**src/rtl/mem_arbiter_ctrl.sv**
```systemverilog
// Round-robin arbiter in front of a single-port synchronous RAM.
// One request is in flight at a time: IDLE -> ACCESS -> (WAIT) -> RESP.
module mem_arbiter_ctrl #(
    parameter int DWIDTH     = 32,
    parameter int AWIDTH     = 8,
    parameter int NPORTS     = 2,
    parameter int RD_LATENCY = 1
) (
    input  logic                     clk,
    input  logic                     reset,
    input  logic [NPORTS-1:0]        req_valid,
    input  logic [NPORTS-1:0]        req_rw,
    input  logic [NPORTS*AWIDTH-1:0] req_addr,
    input  logic [NPORTS*DWIDTH-1:0] req_wdata,
    output logic [NPORTS-1:0]        req_ready,
    output logic [NPORTS-1:0]        rsp_valid,
    output logic [DWIDTH-1:0]        rsp_data,
    output logic                     rdEn,
    output logic                     wrEn,
    output logic [AWIDTH-1:0]        Addr,
    output logic [DWIDTH-1:0]        WrData,
    input  logic [DWIDTH-1:0]        RdData
);

    localparam int PW = (NPORTS > 1) ? $clog2(NPORTS) : 1;
    localparam int CW = 3;

    typedef enum logic [1:0] {
        IDLE,
        ACCESS,
        WAIT,
        RESP
    } state_t;

    state_t          state;
    state_t          state_nxt;
    logic [PW-1:0]   ptr;
    logic [PW-1:0]   grant;
    logic [PW-1:0]   port_q;
    logic [PW:0]     idx;
    logic            found;
    logic            accept;
    logic            rw_q;
    logic [CW-1:0]   cnt;

    // Search from ptr upward, wrapping at NPORTS; first requester wins.
    always_comb begin
        found = 1'b0;
        grant = '0;
        idx   = '0;
        for (int i = 0; i < NPORTS; i++) begin
            idx = {1'b0, ptr} + (PW+1)'(i);
            if (idx >= (PW+1)'(NPORTS)) begin
                idx = idx - (PW+1)'(NPORTS);
            end
            if (!found && req_valid[idx[PW-1:0]]) begin
                found = 1'b1;
                grant = idx[PW-1:0];
            end
        end
    end

    assign accept = (state == IDLE) && !reset && found;

    always_ff @(posedge clk) begin
        if (reset) begin
            state <= IDLE;
        end else begin
            state <= state_nxt;
        end
    end

    always_comb begin
        state_nxt = state;
        req_ready = '0;
        rsp_valid = '0;
        rdEn      = 1'b0;
        wrEn      = 1'b0;
        case (state)
            IDLE: begin
                if (accept) begin
                    state_nxt = ACCESS;
                    req_ready = NPORTS'(1) << grant;
                end
            end
            ACCESS: begin
                state_nxt = rw_q ? WAIT : RESP;
                rdEn      = !reset && rw_q;
                wrEn      = !reset && !rw_q;
            end
            WAIT: begin
                if (cnt == '0) begin
                    state_nxt = RESP;
                end
            end
            RESP: begin
                state_nxt = IDLE;
                if (!reset) begin
                    rsp_valid = NPORTS'(1) << port_q;
                end
            end
            default: state_nxt = IDLE;
        endcase
    end

    // Request capture, pointer advance, read-latency countdown and read-data capture.
    always_ff @(posedge clk) begin
        if (reset) begin
            ptr      <= '0;
            port_q   <= '0;
            rw_q     <= 1'b0;
            cnt      <= '0;
            Addr     <= '0;
            WrData   <= '0;
            rsp_data <= '0;
        end else begin
            if (accept) begin
                port_q <= grant;
                rw_q   <= req_rw[grant];
                Addr   <= req_addr[grant*AWIDTH +: AWIDTH];
                WrData <= req_wdata[grant*DWIDTH +: DWIDTH];
                ptr    <= (grant == PW'(NPORTS-1)) ? '0 : grant + PW'(1);
            end
            if (state == ACCESS && rw_q) begin
                cnt <= CW'(RD_LATENCY-1);
            end else if (state == WAIT && cnt != '0) begin
                cnt <= cnt - CW'(1);
            end
            if (state == WAIT && cnt == '0) begin
                rsp_data <= RdData;
            end
        end
    end

endmodule

```
**config.mk**
```make
export PLATFORM = asap7
export DESIGN_NAME = mem_arbiter_ctrl
export DESIGN_NICKNAME = d
export VERILOG_FILES = /design/src/rtl/mem_arbiter_ctrl.sv
export SDC_FILE = /design/constraint.sdc
export NUM_CORES = 1
export LEC_CHECK = 0
export ABC_CLOCK_PERIOD_IN_PS = 330
export BUFFER_PORTS_ARGS = -buffer_cell BUFx2_ASAP7_75t_R
export CAP_MARGIN = 20
export CORE_MARGIN = 1
export CORE_UTILIZATION = 43
export CORNER = BC
export DETAILED_ROUTE_END_ITERATION = 8
export MAX_ROUTING_LAYER = M5
export PLACE_DENSITY = 0.73
export SETUP_SLACK_MARGIN = 15.0
export SLEW_MARGIN = 25
export SYNTH_ARGS = -nofsm -noshare
export SYNTH_HDL_FRONTEND = slang
export SYNTH_SLANG_ARGS = --single-unit
export TNS_END_PERCENT = 30
```
**constraint.sdc**
```tcl
# times in ps, capacitances in fF
create_clock -name clk -period 330 [get_ports clk]
set_input_delay 49.5 -clock clk [delete_from_list [all_inputs] [get_ports clk]]
set_output_delay 49.5 -clock clk [all_outputs]
set_load 10 [all_outputs]
```
### After elaboration in Yosys (flattened, before gate mapping)

Cells that the tools add are included.

| word-level totals | value |
|---|---|
| register bits | 80 |
| bits of input ports | 118 |
| output and inout bits | 78 |
| logic and storage cells | 66 |

| cells by class | value |
|---|---|
| $lt $le $gt $ge | 5 |
| add/subtract/negate cells | 5 |
| equal/unequal tests | 5 |
| reduce and logical (&&, ||, !) cells | 16 |
| multiplexer cells | 23 |
| shift operators | 4 |

Operator list:

| operator | count |
|---|---|
| indexed part select 64 x 7 -> 32 bit | 1 |
| 2-to-1 mux 1 bit | 16 |
| indexed part select 16 x 5 -> 8 bit | 1 |
| 2-to-1 mux 2 bit | 6 |
| logical AND 1 bit | 8 |
| one-hot mux 2 bit (4 select lines) | 1 |
| less-than comparator 1 x 2 -> 1 bit, second input constant | 3 |
| equality test 2 bit, second input constant | 2 |
| != test 2 bit, second input constant | 2 |
| << shifter 1 x 1 -> 2 bit, first input constant | 2 |
| logical NOT 1 bit | 3 |
| logical NOT 3 bit | 1 |
| nonzero test 3 bit | 1 |
| subtractor 3 x 1 -> 3 bit, second input constant | 1 |
| adder 1 x 1 -> 2 bit, second input constant | 1 |
| equality test 2 x 1 -> 1 bit, second input constant | 1 |
| >= comparator 1 x 2 -> 1 bit, second input constant | 1 |
| >= comparator 2 bit, second input constant | 1 |
| logical NOT 2 bit | 1 |
| AND reduction 2 bit | 1 |
| OR reduction 2 bit | 1 |
| subtractor 1 bit, second input constant | 2 |
| adder 1 bit, second input constant | 1 |

### Depth between registers and ports, before layout

Gate-level depths: netlist (run 1).

| depth | value |
|---|---|
| depth in word-level cells | 11 |
| mapped depth | 5 |
| gate-level depth less buffers | 3 |

### Worst setup path before layout (run 1)

OpenSTA, ideal clock, no wires.

| timing | value |
|---|---|
| path kind | reg-to-output |
| start point | reg state[1] |
| end point | out req_ready[0] |
| stages on the path, launching flop included | 6 |
| data required time | 280.5 ps |
| setup slack | 117.6 ps |
| arrival time | 162.9 ps |
| path buffers | 2 |
| path through | DFFHQNx1 > OA211x2 > BUFx6f > NAND2x2 > BUFx6f > NOR2x1 |

| between the ends | value |
|---|---|
| longest elaborated chain between the ends | 5 |

RTL lines:

| what | line | text |
|---|---|---|
| start, declared | 35 | `state_t state;` |
| start signal, assigned | 69 | `state <= state_nxt;` |
| logical NOT 2 bit * | 63, 79 |  |
| logical AND 1 bit (2 in a row) | 63 | `assign accept = (state == IDLE) && !reset && found;` |
| 2-to-1 mux 2 bit | 81 | `if (accept) begin` |
| 2-to-1 mux 2 bit * | 79 | `case (state)` |
| end, declared | 15 | `output logic [NPORTS-1:0] req_ready,` |

Every way passes the cells marked *; elsewhere a longest branch is shown, timed or not.

### Final worst setup path (run 1)

| timing | value |
|---|---|
| start point | reg state[0] |
| end point | out req_ready[0] |

The elaborated chain is that of the path after synthesis.

==> results.md, run 1 <==
- Status: finished clean
- Unique masters post-synth: 22
- Clock latency at the later pin of the worst-skew pair: 47 ps
- Max Cap Viol: 0
- CP max-delay cell: DFFHQNx1
- Synth top area share: 0.3619
- Nature of the critical path startpoint: flop
- Top post-synthesis cells by area: DFFHQNx1 (36%), OA31x2 (14%), OA211x2 (14%)
- DIE AREA: 202.9 um^2
- Setup bufs post-CTS: 0
- Rel. slew slack: 0.4127
- Dominant cell type by area after synthesis: DFFHQNx1
- Root Buffer: BUFx4
- Worst-path clk slew: 20 ps
- IO Pins: 196
- WHS: 10.98 ps
- Die Ht: 14.24 um
- Fillers: 755
- Antenna viol nets, final: 0
- Leakage: 0.04632 uW
- Wire length on M2: 574 um
- Final Max Tran Viols: 0
- Largest net degree at the start of global routing: 60
- Worst setup EP type: primary output
- Congestion Overflow GR: 0
- Core Rows: 45
- DR iter-0 viols: 132
- Number of global-route vias before repair: 5,167
- Placed inst area: 77.80 um^2
- Share of cells above drive strength 1: 0.6677
- Arr. time, crit path: 248 ps
- Die W: 14.24 um
- Mapped cell area: 64.46 um^2
- Ys async rst share: 0
- Power density over the cells: 19,380 nW/um^2
- M3 routed WL: 691 um
- Delay-heaviest family, CP: flip-flops
- Fin crit period: 297.8 ps
- Crit path kind: flop to primary output
- Synth Flop Type: DFFHQNx1
- Net count, final: 760
- Hold Buf Count CTS: 0
- Final Hold Fails: 0
- Crit path required time: 281 ps
- M4 wire length: 208 um
- Gr usage total: 0.1240
- CTS tree: built
- Commonest cells post-synth: INVx1 (86), OA21x2 (84), DFFHQNx1 (80)
- Pre-Repair DR Iteration Count: 3
- First-pass GRT wire length: 2472 um
- Vias: 5,431
- Via density: 7.369
- Largest stage delay, worst path: 63 ps
- Highest metal used: M5
- Clk buf depth: 2
- Number of port buffers: 195
- DRC violations left: 0
- WL/cell: 2.140 um
- Core ar.: 148.3 um^2
- Crit path max fanout: 19
- Number of CTS-inserted buffers: 9
- Routability congestion estimate from global placement: 0.6240
- Yosys reg bits: 80
- Actual slew at the worst max-slew pin: 187.9 ps
- Ant diodes: 0
- Seq/Total Area, Yosys: 0.3619
- Syn. warnings: 1
- Peak supply drop: 0.004681 V
- Syn avg cell area: 0.1343 um^2
- Effective utilization at floorplan: 0.4347
- Gate Count Post-Synth: 480
- Post-Syn Nets: 598
- Layout area overhead: 23.93%
- # setup viols final: 0
- H-tree depth: 3
- Count leader, synth: INVx1
- TNS Setup: 0 ps
- # clock sinks: 80
- Tcrit/Tclk final: 0.9023
- Worst hold path class: input pin to flop
- Fmax: 3358 MHz
- RSZ-0062 raised after global routing: no
- Post-route design area: 79.88 um^2
- Hpwl dp: 1138 um
- Number of gates resized after cts: 0
- Crit path buf inv count: 1
- Power, Total: 1548 uW
- Drt total wl: 1577 um
- Worst Clk Skew: 2.422 ps
- Crit path cell chain: OA211x2 -> NAND2x2 -> NOR2x1 -> BUFx2
flip-flops by register name (all words and copies together), names as in the netlist:
name / cells
state: 2
port_q: 1
WrData: 32
rsp_data: 32
cnt: 3
Addr: 8
ptr: 1
rw_q: 1
kinds of logic after synthesis:
logic type                synth area share
AOI/OAI and AO/OA                   0.4198
buffers and inverters               0.1271
DFF                                 0.3619
and+or+nand+nor                    0.08867
xor gates and xnor gates          0.002488
cell usage in the layout (no fill, tap or decap), types with 2 or more instances in the layout:
master | synthesis | layout
INVx6 | 0 | 2
OA21x2 | 84 | 84
OR5x1 | 32 | 32
AND5x1 | 2 | 2
OR2x2 | 2 | 2
BUFx3 | 5 | 10
OR4x1 | 5 | 5
INVx3 | 0 | 2
INVx1 | 86 | 86
DFFHQNx1 | 80 | 80
NAND2x1 | 2 | 2
AND2x2 | 2 | 2
NOR2x1 | 2 | 2
BUFx2 | 44 | 195
OA211x2 | 78 | 78
OA31x2 | 42 | 42
AND4x1 | 3 | 3
BUFx4 | 0 | 9
per-stage QoR:
| stage | instances | util | setup WS [ps] |
|---|---|---|---|
| after floorplan | 480 | - | 117.6 |
| after global placement | 721 | 0.5247 | 85.52 |
| final | 737 | 0.5387 | 32.25 |
| after global routing | 737 | 0.5387 | 24.34 |
| after detailed placement | 721 | 0.5247 | 81.07 |
| after CTS | 737 | 0.5387 | 33.52 |
worst reg2reg max path: stages (launching register included):
cell and delay [ps]:
DFFHQNx1 63, OA211x2 50, NAND2x2 35, BUFx3 48, OA31x2 45
report_power, final:
part           internal [uW]  switching [uW]  total, uW
combinational            274             470        744
clock                    142             141        283
sequential               493            28.2        521
total                    909             639       1550
routing by layer:
metal  GRT usage  vias to the layer above
M1             -                     2071
M2        0.2096                     2808
M3        0.1776                      447
M4       0.03954                      105
M5       0.04205                        0
M6             -                        0
M7             -                        -
final cells by class:
class,count,area [um^2],share of cell area
inverter,87,3.820,0.04782
clock buffer,12,1.706,0.02135
multi-input combinational,259,32.94,0.4123
sequential,80,23.33,0.2920
timing repair buffer,205,15.09,0.1889
tap,90,2.624,0.03285
clock inverter,4,0.3791,0.004745
path summary, 6_finish.rpt:
path                            startpoint            to  slack (ps)  depth (start not counted)
worst max register to register    state[0]     WrData[2]          82                          4
worst min-delay path                 reset        port_q          11                          2
worst min register to register      port_q        port_q          48                          2
worst max-delay path              state[0]  req_ready[0]          32                          4
Note: power is estimated with default switching activity, not from simulation.
==> inputs of run 2 (changes only) <==
--- a/config.mk
+++ b/config.mk
@@ -5,7 +5,7 @@
 export SDC_FILE = /design/constraint.sdc
 export NUM_CORES = 1
 export LEC_CHECK = 0
-export ABC_CLOCK_PERIOD_IN_PS = 330
+export ABC_CLOCK_PERIOD_IN_PS = 370
 export BUFFER_PORTS_ARGS = -buffer_cell BUFx2_ASAP7_75t_R
 export CAP_MARGIN = 20
 export CORE_MARGIN = 1
==> constraint.sdc (replaced) <==
# times in ps, capacitances in fF
create_clock -name clk -period 370 [get_ports clk]
set_input_delay 55.5 -clock clk [delete_from_list [all_inputs] [get_ports clk]]
set_output_delay 55.5 -clock clk [all_outputs]
set_load 10 [all_outputs]
==> run 2 against run 1 <==
Net effect: sequential power decreased by 11%; flip-flop and latch count unchanged; global-route usage down 0.23 points; clock power grew 21%; register-to-register slack improved by 27 ps; critical path type unchanged; largest cell class unchanged; highest routed layer unchanged.
==> results.md, run 2 (synthesis results as in run 1) <==
- Number of port buffers: 195 (unchanged)
- DRC violations left: 0 (unchanged)
- Worst Hold Launch: reset
- Die W: 14.24 um (unchanged)
- Nature of the critical path startpoint: flop
- # setup viols final: 0 (unchanged)
- Final Hold Fails: 0 (unchanged)
- WHS: 17.68 ps (+6.703 ps)
- Largest registers: WrData (32), rsp_data (32), Addr (8)
- Crit. Startpoint: state[0]
- Tcrit/Tclk final: 0.8496
- Power, Total: 1472 uW (-4.9%)
- Routability congestion estimate from global placement: 0.6144 (-1.5%)
- Hold Buf Count CTS: 0 (unchanged)
- Hpwl dp: 1101 um (-3.3%)
- Crit path max fanout: 26 (+7)
- Number of gates resized after cts: 0 (unchanged)
- Net Sw Frac: 0.3925 (-0.02021)
- M4 wire length: 195 um (-6.3%)
- Psw: 577.7 uW (-9.6%)
- Pre-Repair DR Iteration Count: 4 (+1)
- Worst-path clk slew: 21 ps (+2 ps)
- Drt total wl: 1585 um (+0.51%)
- Number of CTS-inserted buffers: 9 (unchanged)
- Layout area overhead: 25.09%
- Clk buf depth: 2 (unchanged)
- Wire length on M2: 609 um (+6.1%)
- Combinational fraction of design power: 0.452 (-0.029)
- Rel. slew slack: 0.3900 (-0.02273)
- Clock latency at the later pin of the worst-skew pair: 48 ps (about the same)
- Antenna viol nets, final: 0 (unchanged)
- Inst Count DP: 719 (-0.28%)
- Worst hold path class: input pin to flop
- Highest metal used: M5
- Leading cell type in the layout, fill and taps excluded: BUFx2
- Fin crit period: 314.3 ps
- # clock sinks: 80 (unchanged)
- Power density over the cells: 18,260 nW/um^2 (-5.8%)
- Core ar.: 148.3 um^2 (unchanged)
- Worst setup EP type: primary output
- Leakage: 0.04722 uW (+1.9%)
- Number of global-route vias before repair: 5,160 (-0.14%)
- Congestion Overflow GR: 0 (unchanged)
- CTS tree: built
- First-pass GRT wire length: 2439 um (-1.3%)
- Cell Count, Final, Fillers Out: 735 (-0.27%)
- M3 routed WL: 671 um (-2.9%)
- DR iter-0 viols: 104 (-21%)
- Die Ht: 14.24 um (unchanged)
- Largest net degree at the start of global routing: 81 (+35%)
- Root Buffer: BUFx4
- Actual slew at the worst max-slew pin: 195.2 ps (+7.273 ps)
- Net count, final: 758 (-0.26%)
- Internal: 894.2 uW (-1.6%)
- Ant diodes: 0 (unchanged)
- Reg2reg start: state[1]
- Vias: 5,387 (-0.81%)
- Commonest non-fill, non-tap cells in the layout: BUFx2 (195), INVx1 (86), OA21x2 (84), DFFHQNx1 (80), OA211x2 (78)
- Effective utilization at floorplan: 0.4347 (unchanged)
- Worst Clk Skew: 3.433 ps (+1.011 ps)
- Gr usage total: 0.1217 (-0.002280)
- Fmax: 3181 MHz
- H-tree depth: 3 (unchanged)
- Via density: 7.329 (-0.54%)
- WL/cell: 2.156 um (+0.78%)
- Status: finished clean
- Arr. time, crit path: 259 ps (+11 ps)
- DIE AREA: 202.9 um^2 (unchanged)
- Reg-to-reg setup timing slack: 109 ps (+27 ps)
- Max Cap Viol: 0 (unchanged)
- Peak supply drop: 0.004547 V (-2.8%)
- Clk pwr share: 0.233 (+0.050)
- IO Pins: 196 (unchanged)
- Final core occ: 0.5438 (+0.005015)
- TNS Setup: 0 ps (unchanged)
- RSZ-0062 raised after global routing: no
- Crit path required time: 315 ps (+34 ps)
- Share of cells above drive strength 1: 0.6667 (-0.001030)
- Setup bufs post-CTS: 0 (unchanged)
- Core Rows: 45 (unchanged)
- Final Max Tran Viols: 0 (unchanged)
- Sequential share of power: 0.315 (-0.022)
- Crit path kind: flop to primary output
[run 2: cell count changes in the layout (fill, tap and decap cells not counted)]
cell,previous run,this run
BUFx12,1,0
INVx3,2,0
BUFx24,1,4
BUFx4f,1,0
INVx5,0,1
BUFx3,10,8
[run 2: worst paths after layout]
kind	end	cells past startpoint
setup reg to reg	rsp_data[10]	4
setup / recovery	req_ready[0]	4
hold / removal	port_q	2
hold reg to reg	port_q	2
[run 2: power groups by stage]
stage               registers (uW)  clock network, uW  logic [uW]
floorplan                      473                  0         559
global placement               477                  0         660
detailed placement             478                  0         664
CTS                            464                346         666
global route                   467                355         685
finish                         464                343         666
[run 2: metal layers]
layer	GRT usage	vias up
M4	0.03594	101
M5	0.04226	0
M7	-	-
M3	0.1645	406
M2	0.2194	2813
M1	-	2067
M6	-	0
[run 2: final cells by class]
| class | count | area, um^2 |
|---|---|---|
| tap | 90 | 2.624 |
| clock inverter | 3 | 0.3353 |
| fill | 744 | 67.65 |
| sequential | 80 | 23.33 |
| clock buffer | 13 | 2.668 |
| timing repair buffer | 203 | 14.92 |
| multi-input combinational | 259 | 32.94 |
| inverter | 87 | 3.820 |
[run 2: worst max-delay path, stage by stage (launching register included)]
cell      delay (ps)
DFFHQNx1          64
OA211x2           48
NAND2x2           45
NOR2x1            20
BUFx2             30
[run 2: metrics by stage]
step | area (um^2) | setup slack (ps)
CTS | 80.63 | 54.88
detailed placement | 77.62 | 76.25
global route | 80.63 | 45.26
finish | 80.63 | 55.67
floorplan | 64.46 | 151.6
global placement | 77.62 | 77.93
==> inputs of run 3 (changes only) <==
--- a/config.mk
+++ b/config.mk
@@ -5,7 +5,7 @@
 export SDC_FILE = /design/constraint.sdc
 export NUM_CORES = 1
 export LEC_CHECK = 0
-export ABC_CLOCK_PERIOD_IN_PS = 370
+export ABC_CLOCK_PERIOD_IN_PS = 267
 export BUFFER_PORTS_ARGS = -buffer_cell BUFx2_ASAP7_75t_R
 export CAP_MARGIN = 20
 export CORE_MARGIN = 1
@@ -13,7 +13,7 @@
 export CORNER = BC
 export DETAILED_ROUTE_END_ITERATION = 8
 export MAX_ROUTING_LAYER = M5
-export PLACE_DENSITY = 0.73
+export PLACE_DENSITY = 0.76
 export SETUP_SLACK_MARGIN = 15.0
 export SLEW_MARGIN = 25
 export SYNTH_ARGS = -nofsm -noshare
==> constraint.sdc (replaced) <==
# times in ps, capacitances in fF
create_clock -name clk -period 267 [get_ports clk]
set_input_delay 40.05 -clock clk [delete_from_list [all_inputs] [get_ports clk]]
set_output_delay 40.05 -clock clk [all_outputs]
set_load 10 [all_outputs]
==> run 3 against run 2 <==
Net effect: combinational power rose by 39%; wire length rose by 1.5%; clock power rose by 28%; largest power group unchanged; register-to-register slack got worse by 51 ps; utilization rose by 0.99 points; highest routed layer unchanged; worst setup slack got worse by 34 ps; design area rose by 1.8%.
==> results.md, run 3 (synthesis results as in run 1) <==
- H-tree depth: 3 (unchanged)
- Largest net degree at the start of global routing: 44 (-46%)
- Fillers: 735 (-1.2%)
- Reg2reg start: state[0]
- Crit path required time: 227 ps (-88 ps)
- Number of global-route vias before repair: 5,182 (+0.43%)
- Largest stage delay, worst path: 61 ps (-2 ps)
- Crit path kind: flop to primary output
- Worst Clk Skew: 3.216 ps (-0.2163 ps)
- Largest registers: WrData (32), rsp_data (32), Addr (8)
- Layout area overhead: 27.37%
- Number of CTS-inserted buffers: 9 (unchanged)
- Clk buf depth: 2 (unchanged)
- Hpwl dp: 1160 um (+5.4%)
- Via density: 7.418 (+1.2%)
- DIE AREA: 202.9 um^2 (unchanged)
- CP Depth: 4 (unchanged)
- Crit. Startpoint: state[0]
- Actual slew at the worst max-slew pin: 150.9 ps (-44.31 ps)
- M4 wire length: 208 um (+6.7%)
- Die W: 14.24 um (unchanged)
- Routability congestion estimate from global placement: 0.6014 (-2.1%)
- Gr usage total: 0.1237 (+0.001999)
- Tcrit/Tclk final: 0.9178
- Cell Count, Final, Fillers Out: 744 (+1.2%)
- Root Buffer: BUFx4
- RSZ-0062 raised after global routing: no
- Commonest non-fill, non-tap cells in the layout: BUFx2 (196), INVx1 (85), OA21x2 (84), DFFHQNx1 (78), OA211x2 (78)
- Clock latency at the later pin of the worst-skew pair: 48 ps (about the same)
- Peak supply drop: 0.005259 V (+16%)
- M3 routed WL: 690 um (+2.8%)
- Crit path cell chain: OA211x2 -> NAND2x2 -> NOR2x1 -> BUFx2
- Max Cap Viol: 0 (unchanged)
- Worst setup EP type: primary output
- Fmax: 4081 MHz
- Worst Hold Launch: reset
- Fin crit period: 245.0 ps
- Drt total wl: 1608 um (+1.5%)
- Congestion Overflow GR: 0 (unchanged)
- Die Ht: 14.24 um (unchanged)
- Status: finished clean
- DR iter-0 viols: 104 (unchanged)
- Power density over the cells: 24,510 nW/um^2 (+34%)
- Core Rows: 45 (unchanged)
- Setup crit end: req_ready[0]
- Final Hold Fails: 0 (unchanged)
- # clock sinks: 80 (unchanged)
- Ant diodes: 0 (unchanged)
- First-pass GRT wire length: 2457 um (+0.74%)
- IO Pins: 196 (unchanged)
- Effective utilization at floorplan: 0.4347 (unchanged)
- DRC violations left: 0 (unchanged)
- Arr. time, crit path: 205 ps (-54 ps)
- CTS tree: built
- Final Max Tran Viols: 0 (unchanged)
- Number of port buffers: 195 (unchanged)
- Nature of the critical path startpoint: flop
- WL/cell: 2.161 um (+0.22%)
- Crit path max fanout: 12 (-54%)
- Delay-heaviest family, CP: flip-flops
- Share of cells above drive strength 1: 0.6758 (+0.009174)
- TNS Setup: 0 ps (unchanged)
- Worst hold path class: input pin to flop
- Core ar.: 148.3 um^2 (unchanged)
- Rel. slew slack: 0.5285 (+0.1385)
- FF-to-FF path depth: 4 (unchanged)
- Wire length on M2: 619 um (+1.6%)
- Reg-to-reg setup timing slack: 58 ps (-51 ps)
- R2R Path End: WrData[13]
- CP max-delay cell: DFFHQNx2
- Setup bufs post-CTS: 0 (unchanged)
- Leakage: 0.04782 uW (+1.3%)
- Crit path buf inv count: 1 (unchanged)
- Worst-path clk slew: 21 ps (about the same)
- # setup viols final: 0 (unchanged)
- Inst Count DP: 727 (+1.1%)
- Pre-Repair DR Iteration Count: 4 (unchanged)
- Vias: 5,519 (+2.5%)
- Antenna viol nets, final: 0 (unchanged)
- Leading cell type in the layout, fill and taps excluded: BUFx2
- Net count, final: 767 (+1.2%)
[run 3: worst min-delay path: cells and delay by family]
family / cells / cell delay [ps]
AOI/OAI and AO/OA: 1 / 7
buffers and inverters: 2 / 27
[run 3: layer usage]
layer	vias up	track usage	part of all wire
M3	457	0.1725	0.43
M4	100	0.03135	0.13
M5	0	0.03809	0.056
M2	2877	0.2255	0.38
M1	2085	-	-
M7	-	-	0
M6	0	-	0
[run 3: area by class of cell]
cell class	instances	area, um^2	share of cell area
clock buffers	12	2.231	0.02717
clock inverters	4	1.312	0.01598
inverters	87	3.835	0.04671
multi-input cells	259	32.94	0.4012
flip-flops and latches	80	23.36	0.2845
well taps	90	2.624	0.03197
repair buffers	212	15.80	0.1925
[run 3: worst min path at each step]
| stage | to | slack (ps) | cells past startpoint |
|---|---|---|---|
| after floorplan | port_q | 35 | 1 |
| after global placement | cnt[2] | 48 | 2 |
| after detailed placement | cnt[2] | 48 | 2 |
| after CTS | port_q | 0.5 | 2 |
| after global routing | port_q | 11 | 3 |
| final | port_q | 13 | 3 |
[run 3: power breakdown]
group	leakage [uW]	total [uW]	switching, uW	internal, uW
registers	0.0130	646	36.6	610
clock network	0.00245	438	193	245
logic	0.0324	928	582	346
[run 3: what timing repair did]
item                       CTS  global route
hold buffers                 0             1
setup endpoints to repair    1             1
gates resized for setup      1             2
hold endpoints to repair     0             1
[run 3: per-stage QoR]
| stage | hold WS (ps) | setup slack, ps | util | total power [uW] | area, um^2 |
|---|---|---|---|---|---|
| after global routing | 11.04 | 15.79 | 0.5537 | 2060 | 82.10 |
| final | 13.16 | 21.96 | 0.5537 | 2013 | 82.10 |
| after detailed placement | 48.10 | 57.19 | 0.5290 | 1590 | 78.44 |
| after floorplan | 34.78 | 64.03 | - | 1430 | 64.46 |
| after CTS | 0.4540 | 13.69 | 0.5530 | 2016 | 82.00 |
| after global placement | 47.84 | 59.80 | 0.5290 | 1584 | 78.44 |
